<file path="src/rtl/prio_encoder_arb_if.sv">
// Request/grant bundle between the request sources (master) and the
// registered priority-encoder arbiter (slave).
interface prio_encoder_arb_if #(
    parameter int N = 8,
    parameter int W = 3
);
    logic [N-1:0] iData;
    logic         iEI;
    logic         iMode;
    logic         iDone;
    logic [W-1:0] oData;
    logic         oValid;
    logic         oEO;

    modport master (
        output iData, iEI, iMode, iDone,
        input  oData, oValid, oEO
    );

    modport slave (
        input  iData, iEI, iMode, iDone,
        output oData, oValid, oEO
    );
endinterface

</file>
<file path="src/rtl/prio_encoder_arb.sv">
// Registered N-line active-low priority encoder that holds the winning index
// as a grant until released; fixed-priority or round-robin arbitration.
module prio_encoder_arb #(
    parameter int N = 8,
    parameter int W = 3
) (
    input  logic                 iClk,
    input  logic                 iRst,
    prio_encoder_arb_if.slave    bus
);
    localparam logic [0:0] S_IDLE  = 1'b0;
    localparam logic [0:0] S_GRANT = 1'b1;

    logic [0:0]   r_state;
    logic [W-1:0] r_data;
    logic         r_valid;
    logic         r_eo;
    logic [W-1:0] r_ptr;

    logic [N-1:0] w_req;
    logic [N-1:0] w_hi_mask;
    logic [N-1:0] w_hi_req;
    logic [W-1:0] w_fixed;
    logic [W-1:0] w_lo_all;
    logic [W-1:0] w_lo_hi;
    logic [W-1:0] w_rr;
    logic [W-1:0] w_winner;
    logic [W-1:0] w_ptr_inc;

    assign w_req = ~bus.iData;

    // Lines at or above the pointer get first chance; if none request, the
    // search wraps to the lowest requester overall.
    for (genvar gi = 0; gi < N; gi++) begin : g_mask
        assign w_hi_mask[gi] = (W'(gi) >= r_ptr);
    end
    assign w_hi_req = w_req & w_hi_mask;

    always_comb begin
        w_fixed = '0;
        for (int k = 0; k < N; k++) begin
            if (w_req[k]) w_fixed = W'(k);
        end
    end

    always_comb begin
        w_lo_all = '0;
        w_lo_hi  = '0;
        for (int k = N - 1; k >= 0; k--) begin
            if (w_req[k])    w_lo_all = W'(k);
            if (w_hi_req[k]) w_lo_hi  = W'(k);
        end
    end

    assign w_rr      = (|w_hi_req) ? w_lo_hi : w_lo_all;
    assign w_winner  = bus.iMode ? w_rr : w_fixed;
    assign w_ptr_inc = (r_data == W'(N - 1)) ? '0 : r_data + W'(1);

    always_ff @(posedge iClk) begin
        if (iRst) begin
            r_state <= S_IDLE;
            r_data  <= '0;
            r_valid <= 1'b0;
            r_eo    <= 1'b1;
            r_ptr   <= '0;
        end else begin
            r_eo <= bus.iEI | ~(&bus.iData);
            case (r_state)
                S_IDLE: begin
                    if (!bus.iEI && (|w_req)) begin
                        r_data  <= w_winner;
                        r_valid <= 1'b1;
                        r_state <= S_GRANT;
                    end
                end
                S_GRANT: begin
                    // Abort wins over iDone and leaves the pointer alone.
                    if (bus.iEI) begin
                        r_valid <= 1'b0;
                        r_state <= S_IDLE;
                    end else if (bus.iDone) begin
                        r_ptr   <= w_ptr_inc;
                        r_valid <= 1'b0;
                        r_state <= S_IDLE;
                    end
                end
                default: begin
                    r_valid <= 1'b0;
                    r_state <= S_IDLE;
                end
            endcase
        end
    end

    assign bus.oData  = r_data;
    assign bus.oValid = r_valid;
    assign bus.oEO    = r_eo;
endmodule

</file>
<file path="src/flat_wrapper.sv">
// flat-port wrapper written by rule: the top's interface ports become plain ports
module prio_encoder_arb_flat 
#(
    parameter int N = 8,
    parameter int W = 3
)
  (iClk, iRst, bus_iData, bus_iEI, bus_iMode, bus_iDone, bus_oData, bus_oValid, bus_oEO);
  prio_encoder_arb_if #(.N(N), .W(W)) bus_i ();
  input  logic iClk;
  input  logic iRst;
  input wire logic [$bits(bus_i.iData)-1:0] bus_iData;
  input wire logic [$bits(bus_i.iEI)-1:0] bus_iEI;
  input wire logic [$bits(bus_i.iMode)-1:0] bus_iMode;
  input wire logic [$bits(bus_i.iDone)-1:0] bus_iDone;
  output wire logic [$bits(bus_i.oData)-1:0] bus_oData;
  output wire logic [$bits(bus_i.oValid)-1:0] bus_oValid;
  output wire logic [$bits(bus_i.oEO)-1:0] bus_oEO;
  assign bus_i.iData = bus_iData;
  assign bus_i.iEI = bus_iEI;
  assign bus_i.iMode = bus_iMode;
  assign bus_i.iDone = bus_iDone;
  assign bus_oData = bus_i.oData;
  assign bus_oValid = bus_i.oValid;
  assign bus_oEO = bus_i.oEO;
  prio_encoder_arb #(.N(N), .W(W)) u_core (.iClk(iClk), .iRst(iRst), .bus(bus_i));
endmodule
</file>
<file path="config.mk">
export PLATFORM = ihp-sg13g2
export DESIGN_NAME = prio_encoder_arb_flat
export DESIGN_NICKNAME = d
export VERILOG_FILES = /design/src/rtl/prio_encoder_arb_if.sv /design/src/rtl/prio_encoder_arb.sv /design/src/flat_wrapper.sv
export SDC_FILE = /design/constraint.sdc
export NUM_CORES = 1
export LEC_CHECK = 0
export BUFFER_PORTS_ARGS = -buffer_cell sg13g2_buf_4
export CORE_AREA = 24 24 87 90
export DETAILED_ROUTE_END_ITERATION = 12
export DIE_AREA = 0 0 111 114
export PLACE_DENSITY_LB_ADDON = 0.05
export RECOVER_POWER = 50
export SYNTH_ARGS = -nofsm -noshare
export SYNTH_HDL_FRONTEND = slang
export SYNTH_SLANG_ARGS = --single-unit
export TNS_END_PERCENT = 20
</file>
<file path="constraint.sdc">
create_clock -name iClk -period 1.1 [get_ports iClk]
set_input_delay 0.22 -clock iClk [delete_from_list [all_inputs] [get_ports iClk]]
set_output_delay 0.22 -clock iClk [all_outputs]
set_load 0.01 [all_outputs]
</file>
==> metrics.csv, run 1 <==
stage,metric,value,unit
sta,hold_violations,0,
cells_and_area,instances_no_fill,139,
synthesis,avgSynthCellArea,13.2,µm²
cells_and_area,nNetsFinal,153,
sta,drv_fanout,0,
global_routing,grt_pass1_wl,4.79,mm
global_routing,grtUsageTotal,0.0347,
clock_tree,cts_made_buffers,3,
routing,wire_per_inst,21.1,µm
place,pre_cts_ws,2.38,ps
floorplan,start_util,0.350,
clock_tree,cts-resized-gates,0,
sta,whs,217,ps
sta,slew_headroom,0.912,
place,place_area,0.00166,mm²
floorplan,coreArea,0.00380,mm²
clock_tree,htree_num_levels,1,
cells_and_area,drive_gt1_frac,0.144,
floorplan,die_area,0.0127,mm²
place,placedCellCount,135,
clock_tree,cts.sinks,9,
global_routing,grt_pass1_vias,756,
floorplan,io_pins,18,
critical_path,rrSetupSlack,110,ps
synthesis,ys_ff_latch,9,
power,ir_worst_vdd,2640,µV
critical_path,cp_max_fo,3,
critical_path,path_depth,6,
synthesis,ys_top_cells_by_area,"dfrbpq_1, a21oi_1, o21ai_1, a221oi_1, nor2_1",
min_path,worstHoldEndpoint,u_core.bus.oData[1],
routing,drt_iter0_markers,35,
critical_path,worstSetupEndpointType,register,
routing,dr.pass1.iters,4,
critical_path,crit_required,1120,ps
cells_and_area,filler_cell_count,249,
synthesis,ys_seq_area_frac,0.332,
routing,dr_total_vias,773,
clock_tree,clk_latency,160,ps
power,leakagePower,138,nW
sta,setup_violations,0,
cells_and_area,final_core_util,0.440,
min_path,whs_path_depth,2,
clock_tree,cts_setup_buffers,0,
global_routing,antenna_found_initial,0,
place,gp_congestion,0.476,
cells_and_area,n_antenna_cell,0,
synthesis,yosysWarnings,1,
sta,finalSetupTns,0,ps
global_routing,grt_start_max_net_pins,9,
synthesis,yosysTopAreaCell,dfrbpq_1,
sta,fin_crit_sh,0.913,
synthesis,netlist_instances,101,
critical_path,max_stage_delay,180,ps
sta,tightest_slew,221,ps
routing,final_antenna_net_count,0,
synthesis,yosys.cell_count.top_type,a21oi_1,
floorplan,taps,0,
power,power.total,725,µW
clock_tree,root_buffer,buf_2,
cells_and_area,post-route-cell-area,0.00167,mm²
outcome,status,"complete, no violations",
synthesis,netlist.area_leader.share,0.332,
synthesis,synth.distinct_cells,26,
sta,rsz0062_at_grt,false,
routing,routed_wl,2.93,mm
power,p_per_area,433,mW/mm²
critical_path,criticalPathCategory,input port to register,
sta,drv_slew,0,
critical_path,worstSetupStartpointType,input port,
global_routing,grt-ovfl-total,0,
synthesis,synthTopCellsByCount,"a21oi_1, inv_1, nor2_1, dfrbpq_1, o21ai_1",
floorplan,die_h,114,µm
routing,viasPerCell,5.56,
flow_run,drv_cap,0,
sta,fin_ws,95.5,ps
critical_path,critPathBufInv,2,
synthesis,synth-main-ff-cell,dfrbpq_1,
routing,post-route-drc-count,0,
critical_path,r2r_end,u_core.bus.oData[1],
cells_and_area,syn_to_final_growth,25.8,%
clock_tree,clk_pin_slew,60,ps
floorplan,die-width,111,µm
critical_path,critPathSlowestCell,dlygate4sd2_1,
sta,skew,8.52,ps
synthesis,netlist_area,0.00133,mm²
clock_tree,clockBufferDepth,2,
clock_tree,holdBufCountCts,0,
place,place_hpwl,2.44,mm
sta,max_freq,996,MHz
critical_path,worstPathCellList,dlygate4sd2_1 > nand4_1 > o21ai_1 > buf_1 > a21oi_2 > a221oi_1,
place,portBuffers,17,
min_path,hp-start,iRst,
critical_path,r2r-start,u_core.r_ptr[1],
critical_path,arrival,1030,ps
min_path,hp-class,input port to register,
floorplan,rows,16,
sta,period_needed,1000,ps
clock_tree,cts_tree,done,
critical_path,crit_family,compound AO/OA/AOI/OAI gates,
critical_path,r2r_cells,6,
[state kept, by name, summed over array words and instances, names as in the netlist]
signal,flops
u_core.bus.oEO,1
u_core.bus.oData,3
u_core.r_state,1
u_core.bus.oValid,1
u_core.r_ptr,3
[worst max-delay path by stage]
stage / from / end / slack, ps
global placement: bus_iData[2] / u_core.bus.oData[0] / -6
floorplan: bus_iData[7] / u_core.bus.oData[0] / 210
finish: bus_iData[7] / u_core.bus.oData[1] / 100
CTS: u_core.r_ptr[1] / u_core.bus.oData[1] / 60
detailed placement: bus_iData[2] / u_core.bus.oData[0] / 2
global route: bus_iData[7] / u_core.bus.oData[1] / 7
[final cells by class]
| class | count | area (µm²) | share of cell area |
|---|---|---|---|
| clock buffers | 3 | 27.2 | 0.0163 |
| clock inverters | 1 | 5.44 | 0.00325 |
| inverters | 12 | 70.8 | 0.0423 |
| multi-input cells | 75 | 746 | 0.446 |
| flip-flops and latches | 9 | 445 | 0.266 |
| tie cells | 9 | 65.3 | 0.0390 |
| repair buffers | 30 | 314 | 0.188 |
[layout by cell type (no fill, tap or decap), drive strengths merged, types with 5 or more instances in the layout]
cell,Yosys,routed
o21ai,9,9
a21o,5,5
tiehi,1,9
nor2,10,10
nand2,7,7
a21oi,13,13
nor2b,5,5
buf,4,31
a221oi,5,5
dfrbpq,9,9
inv,12,13
[cells by family after synthesis]
kind of cell,after synthesis,synth area share
XOR/XNOR,2,0.0218
AO/OA/AOI/OAI,34,0.273
flip-flops,9,0.332
AND/OR/NAND/NOR,39,0.262
buffers and inverters,16,0.106
other,1,0.00546
[layer usage]
| metal | global-route usage | vias up | wire length (µm) |
|---|---|---|---|
| Metal2 | 0.0864 | 341 | 1600 |
| Metal3 | 0.0563 | 7 | 1290 |
| Metal4 | 0 | 0 | 36 |
| Metal1 | - | 425 | - |
| Metal5 | 0 | - | 0 |
[power breakdown]
group / internal [mW] / switching [mW]
logic: 0.0622 / 0.0683
registers: 0.455 / 0.00953
clock network: 0.0570 / 0.0727
Power figures use the tool's default switching activity.
==> run 2, diff against run 1 <==
CORE_AREA = 18 18 81 84   (was 24 24 87 90)
DIE_AREA = 0 0 99 102   (was 0 0 111 114)
PLACE_DENSITY = 0.63   (was unset)
PLACE_DENSITY_LB_ADDON = unset   (was 0.05)
==> run 2 against run 1 <==
Power increased by 0.68%. Final area increased by 2.5%. Critical path type is now register to register. Count of clock-buffer cells in the layout unchanged. Maximum frequency increased by 1.4%. Flip-flop and latch count unchanged. Largest power group unchanged. Critical endpoint is now u_core.bus.oData[0].
==> metrics.csv, run 2 (synthesized netlist as in run 1, its figures left out) <==
stage,metric,value,unit,change
outcome,status,"complete, no violations",,unchanged
floorplan,die_h,102,µm,was 114 µm
routing,dr_total_vias,811,,was 773
routing,post-route-drc-count,0,,unchanged
critical_path,r2r_end,u_core.bus.oData[0],,was u_core.bus.oData[1]
clock_tree,cts_tree,done,,unchanged
critical_path,critPathSlowestCell,dfrbpq_1,,was dlygate4sd2_1
critical_path,max_stage_delay,230,ps,was 180 ps
power,power.total,730,µW,was 725 µW
routing,viasPerCell,5.67,,was 5.56
sta,finalSetupTns,0,ps,unchanged
clock_tree,cts_made_buffers,3,,unchanged
critical_path,r2r-start,u_core.r_ptr[2],,was u_core.r_ptr[1]
global_routing,grtUsageTotal,0.0431,,was 0.0347
power,leakagePower,148,nW,was 138 nW
global_routing,grt-ovfl-total,0,,unchanged
sta,tightest_slew,211,ps,was 221 ps
sta,whs,199,ps,was 217 ps
clock_tree,clk_pin_slew,60,ps,about the same
cells_and_area,syn_to_final_growth,28.9,%,was 25.8%
power,ir_worst_vdd,2830,µV,was 2640 µV
global_routing,antenna_found_initial,0,,unchanged
power,p_per_area,425,mW/mm²,was 433 mW/mm²
critical_path,crit_start,u_core.r_ptr[2],,was bus_iData[7]
place,place_hpwl,2.42,mm,was 2.44 mm
cells_and_area,n_antenna_cell,0,,unchanged
critical_path,criticalPathCategory,register to register,,was input port to register
floorplan,taps,0,,unchanged
flow_run,drv_cap,0,,unchanged
critical_path,arrival,1020,ps,was 1030 ps
floorplan,die_area,0.0101,mm²,was 0.0127 mm²
sta,rsz0062_at_grt,false,,unchanged
cells_and_area,final_cell_mix,"buf_1, inv_1, a21oi_1, buf_4, nor2_1",,unchanged
critical_path,crit_required,1130,ps,was 1120 ps
clock_tree,root_buffer,buf_2,,unchanged
sta,period_needed,990,ps,was 1000 ps
floorplan,coreArea,0.00401,mm²,was 0.00380 mm²
critical_path,cpMostUsedCell,o21ai_1,,
critical_path,r2r_cells,6,,unchanged
routing,drt_iter0_markers,51,,was 35
place,portBuffers,17,,unchanged
critical_path,path_depth,6,,unchanged
routing,wire_per_inst,20.0,µm,was 21.1 µm
critical_path,worstPathCellList,buf_2 > o21ai_1 > a221oi_1 > nor4_1 > o21ai_1 > a22oi_1,,was dlygate4sd2_1 > nand4_1 > o21ai_1 > buf_1 > a21oi_2 > a221oi_1
clock_tree,cts.sinks,9,,unchanged
sta,fin_crit_sh,0.900,,was 0.913
cells_and_area,instances_no_fill,143,,was 139
floorplan,die-width,99,µm,was 111 µm
floorplan,start_util,0.332,,was 0.350
routing,routed_wl,2.86,mm,was 2.93 mm
critical_path,cp_max_fo,6,,was 3
routing,final_antenna_net_count,0,,unchanged
clock_tree,cts_setup_buffers,0,,unchanged
global_routing,grt_pass1_vias,778,,was 756
cells_and_area,final_common_cell,buf_1,,unchanged
cells_and_area,nNetsFinal,157,,was 153
cells_and_area,final_core_util,0.428,,was 0.440
floorplan,rows,17,,was 16
min_path,hp-start,iRst,,unchanged
floorplan,io_pins,18,,unchanged
routing,dr.pass1.iters,4,,unchanged
critical_path,cp-endpoint,u_core.bus.oData[0],,was u_core.bus.oData[1]
clock_tree,htree_num_levels,1,,unchanged
sta,skew,8.88,ps,was 8.52 ps
sta,slew_headroom,0.916,,was 0.912
global_routing,grt_start_max_net_pins,9,,unchanged
critical_path,crit_family,compound AO/OA/AOI/OAI gates,,unchanged
sta,hold_violations,0,,unchanged
sta,max_freq,1010,MHz,was 996 MHz
place,gp_congestion,0.471,,was 0.476
sta,drv_slew,0,,unchanged
cells_and_area,drive_gt1_frac,0.154,,was 0.144
sta,drv_fanout,0,,unchanged
place,placedCellCount,139,,was 135
min_path,hp-class,input port to register,,unchanged
sta,setup_violations,0,,unchanged
critical_path,worstSetupStartpointType,register,,was input port
global_routing,grt_pass1_wl,4.85,mm,was 4.79 mm
critical_path,critPathBufInv,1,,was 2
clock_tree,clockBufferDepth,2,,unchanged
clock_tree,clk_latency,160,ps,about the same
critical_path,rrSetupSlack,110,ps,about the same
critical_path,worstSetupEndpointType,register,,unchanged
==> run 2: routing by layer <==
layer	part of all wire	wire length, µm	global-route usage
Metal2	0.58	1670	0.116
Metal3	0.38	1090	0.0617
Metal4	0.034	96	0
Metal5	0.00035	1	0
==> run 2: metrics by stage <==
stage	instance area (µm²)	setup WS [ps]
2_1_floorplan	1390	214
3_3_place_gp	1690	11.6
3_5_place_dp	1690	22.6
4_1_cts	1720	82.3
5_1_grt	1710	21.7
6_report	1710	110
==> run 2: layout make-up <==
cell class                      instances  area, µm²
Tie cell                                9       65.3
Fill cell                             268       2300
Multi-Input combinational cell         75        740
Clock buffer                            3       27.2
Timing Repair Buffer                   34        361
Sequential cell                         9        445
Clock inverter                          1       5.44
Inverter                               12       70.8
==> run 2: report_power, final <==
group / internal (mW) / total [mW] / switching [mW]
logic: 0.0673 / 0.138 / 0.0705
clock network: 0.0569 / 0.127 / 0.0705
registers: 0.455 / 0.464 / 0.00913
total: 0.579 / 0.730 / 0.150
==> run 2: timing repair <==
action,CTS,global route
gates resized for setup,0,3
hold buffers,0,0
setup endpoints to repair,0,1
==> run 2: worst min path at each step <==
| stage | endpoint | slack, ps | depth (start not counted) |
|---|---|---|---|
| floorplan | u_core.bus.oValid | 290 | 1 |
| global placement | u_core.bus.oValid | 300 | 2 |
| detailed placement | u_core.bus.oValid | 300 | 2 |
| CTS | u_core.r_ptr[2] | 190 | 2 |
| global route | u_core.r_ptr[2] | 190 | 2 |
| finish | u_core.r_ptr[2] | 200 | 2 |
==> run 2: worst register-to-register path, stage delays in order (launching register included) <==
cell and delay, ps:
dfrbpq_1 230, buf_2 120, o21ai_1 50, a221oi_1 90
nor4_1 180, o21ai_1 110, a22oi_1 80
==> run 3, diff against run 2 <==
BUFFER_PORTS_ARGS = unset   (was -buffer_cell sg13g2_buf_4)
DONT_BUFFER_PORTS = 1   (was unset)
PLACE_DENSITY = 0.57   (was 0.63)
==> run 3 against run 2 <==
Register-to-register slack about the same. Power decreased by 7.5%. Final area decreased by 17%. Via count is 15% lower. Core utilization shrank 7.1 points. Sequential share of layout area rose by 5.1 points.
==> metrics.csv, run 3 (synthesized netlist as in run 1, its figures left out) <==
stage,metric,value,unit,change
sta,finalSetupTns,0,ps,unchanged
global_routing,antenna_found_initial,0,,unchanged
cells_and_area,nNetsFinal,129,,was 157
critical_path,rrSetupSlack,100,ps,was 110 ps
routing,wire_per_inst,21.9,µm,was 20.0 µm
power,ir_worst_vdd,4640,µV,was 2830 µV
sta,period_needed,1000,ps,was 990 ps
clock_tree,root_buffer,buf_2,,unchanged
cells_and_area,final_cell_mix,"inv_1, a21oi_1, nor2_1",,"was buf_1, inv_1, a21oi_1, buf_4, nor2_1"
clock_tree,cts_tree,done,,unchanged
floorplan,die_h,102,µm,unchanged
clock_tree,clockBufferDepth,2,,unchanged
sta,max_freq,996,MHz,was 1010 MHz
routing,routed_wl,2.52,mm,was 2.86 mm
global_routing,grtUsageTotal,0.0372,,was 0.0431
floorplan,die-width,99,µm,unchanged
flow_run,drv_cap,0,,unchanged
routing,dr.pass1.iters,4,,unchanged
global_routing,grt_start_max_net_pins,11,,was 9
sta,hold_violations,0,,unchanged
routing,post-route-drc-count,0,,unchanged
critical_path,crit_required,1140,ps,was 1130 ps
global_routing,grt-ovfl-total,0,,unchanged
floorplan,start_util,0.332,,unchanged
routing,final_antenna_net_count,0,,unchanged
cells_and_area,drive_gt1_frac,0.0783,,was 0.154
critical_path,worstSetupStartpointType,register,,unchanged
critical_path,worstSetupEndpointType,register,,unchanged
floorplan,rows,17,,unchanged
place,place_area,0.00136,mm²,was 0.00169 mm²
floorplan,die_area,0.0101,mm²,unchanged
sta,fin_crit_sh,0.913,,was 0.900
place,portBuffers,0,,was 17
floorplan,taps,0,,unchanged
clock_tree,clk_latency,160,ps,about the same
clock_tree,cts_made_buffers,3,,unchanged
critical_path,arrival,1050,ps,was 1020 ps
clock_tree,clk_pin_slew,60,ps,about the same
min_path,hp-class,input port to register,,unchanged
clock_tree,htree_num_levels,1,,unchanged
floorplan,coreArea,0.00401,mm²,unchanged
power,p_per_area,473,mW/mm²,was 425 mW/mm²
sta,skew,10.8,ps,was 8.88 ps
sta,drv_fanout,0,,unchanged
outcome,status,"complete, no violations",,unchanged
sta,fin_ws,96.2,ps,was 110 ps
cells_and_area,final_core_util,0.356,,was 0.428
place,place_hpwl,2.09,mm,was 2.42 mm
critical_path,cp_max_fo,7,,was 6
global_routing,grt_pass1_wl,4.14,mm,was 4.85 mm
sta,whs,108,ps,was 199 ps
cells_and_area,n_antenna_cell,0,,unchanged
floorplan,io_pins,18,,unchanged
global_routing,grt_pass1_vias,688,,was 778
routing,drt_iter0_markers,37,,was 51
routing,dr_total_vias,691,,was 811
sta,drv_slew,0,,unchanged
place,pre_cts_ws,80.0,ps,was 22.6 ps
routing,viasPerCell,6.01,,was 5.67
place,gp_congestion,0.467,,was 0.471
cells_and_area,post-route-cell-area,0.00143,mm²,was 0.00171 mm²
sta,rsz0062_at_grt,false,,unchanged
clock_tree,cts.sinks,9,,unchanged
critical_path,criticalPathCategory,register to register,,unchanged
cells_and_area,syn_to_final_growth,7.37,%,was 28.9%
sta,setup_violations,0,,unchanged
sta,slew_headroom,0.916,,about the same
sta,tightest_slew,210,ps,was 211 ps
power,leakagePower,161,nW,was 148 nW
run 3: final timing paths:
kind                        start                  end  depth (start not counted)
setup / recovery  u_core.r_ptr[1]  u_core.bus.oData[0]                          6
hold / removal               iRst  u_core.bus.oData[1]                          1
setup reg to reg  u_core.r_ptr[1]  u_core.bus.oData[0]                          6
hold reg to reg    u_core.r_state    u_core.bus.oValid                          1
run 3: final cells by class:
class                   instances  area (µm²)
clock inverters                 1        5.44
repair buffers                  6        43.5
flip-flops and latches          9         443
clock buffers                   3        27.2
inverters                      12        70.8
fillers                       281        2580
tie cells                       9        65.3
multi-input cells              75         773
run 3: routing by layer:
metal,track usage,vias to the layer above,wire (µm),part of all wire
Metal1,-,378,-,-
Metal3,0.0554,8,974,0.39
Metal4,0,0,18,0.0071
Metal2,0.0978,305,1530,0.61
Metal5,0,-,0,0
run 3: where the power goes:
group	total (mW)	internal, mW	switching, mW
clock	0.127	0.0569	0.0699
combinational	0.0802	0.0358	0.0444
sequential	0.468	0.455	0.0132
run 3: metrics by stage:
step	total power, mW	cells
floorplan	0.541	109
finish	0.675	115
CTS	0.677	115
global placement	0.552	111
detailed placement	0.552	111
global route	0.710	115
run 3: critical path: stages (launching register included):
cell      delay, ps
dfrbpq_1        250
buf_1           130
o21ai_1          80
a221oi_1        180
nor4_2           70
o21ai_1         110
a22oi_1          70
run 3: what timing repair did:
item,4_1_cts,5_1_grt
hold buffers,0,0
setup buffers,0,0
endpoints found under the hold margin,0,0
resized for setup,0,4
endpoints found under the setup margin,0,1
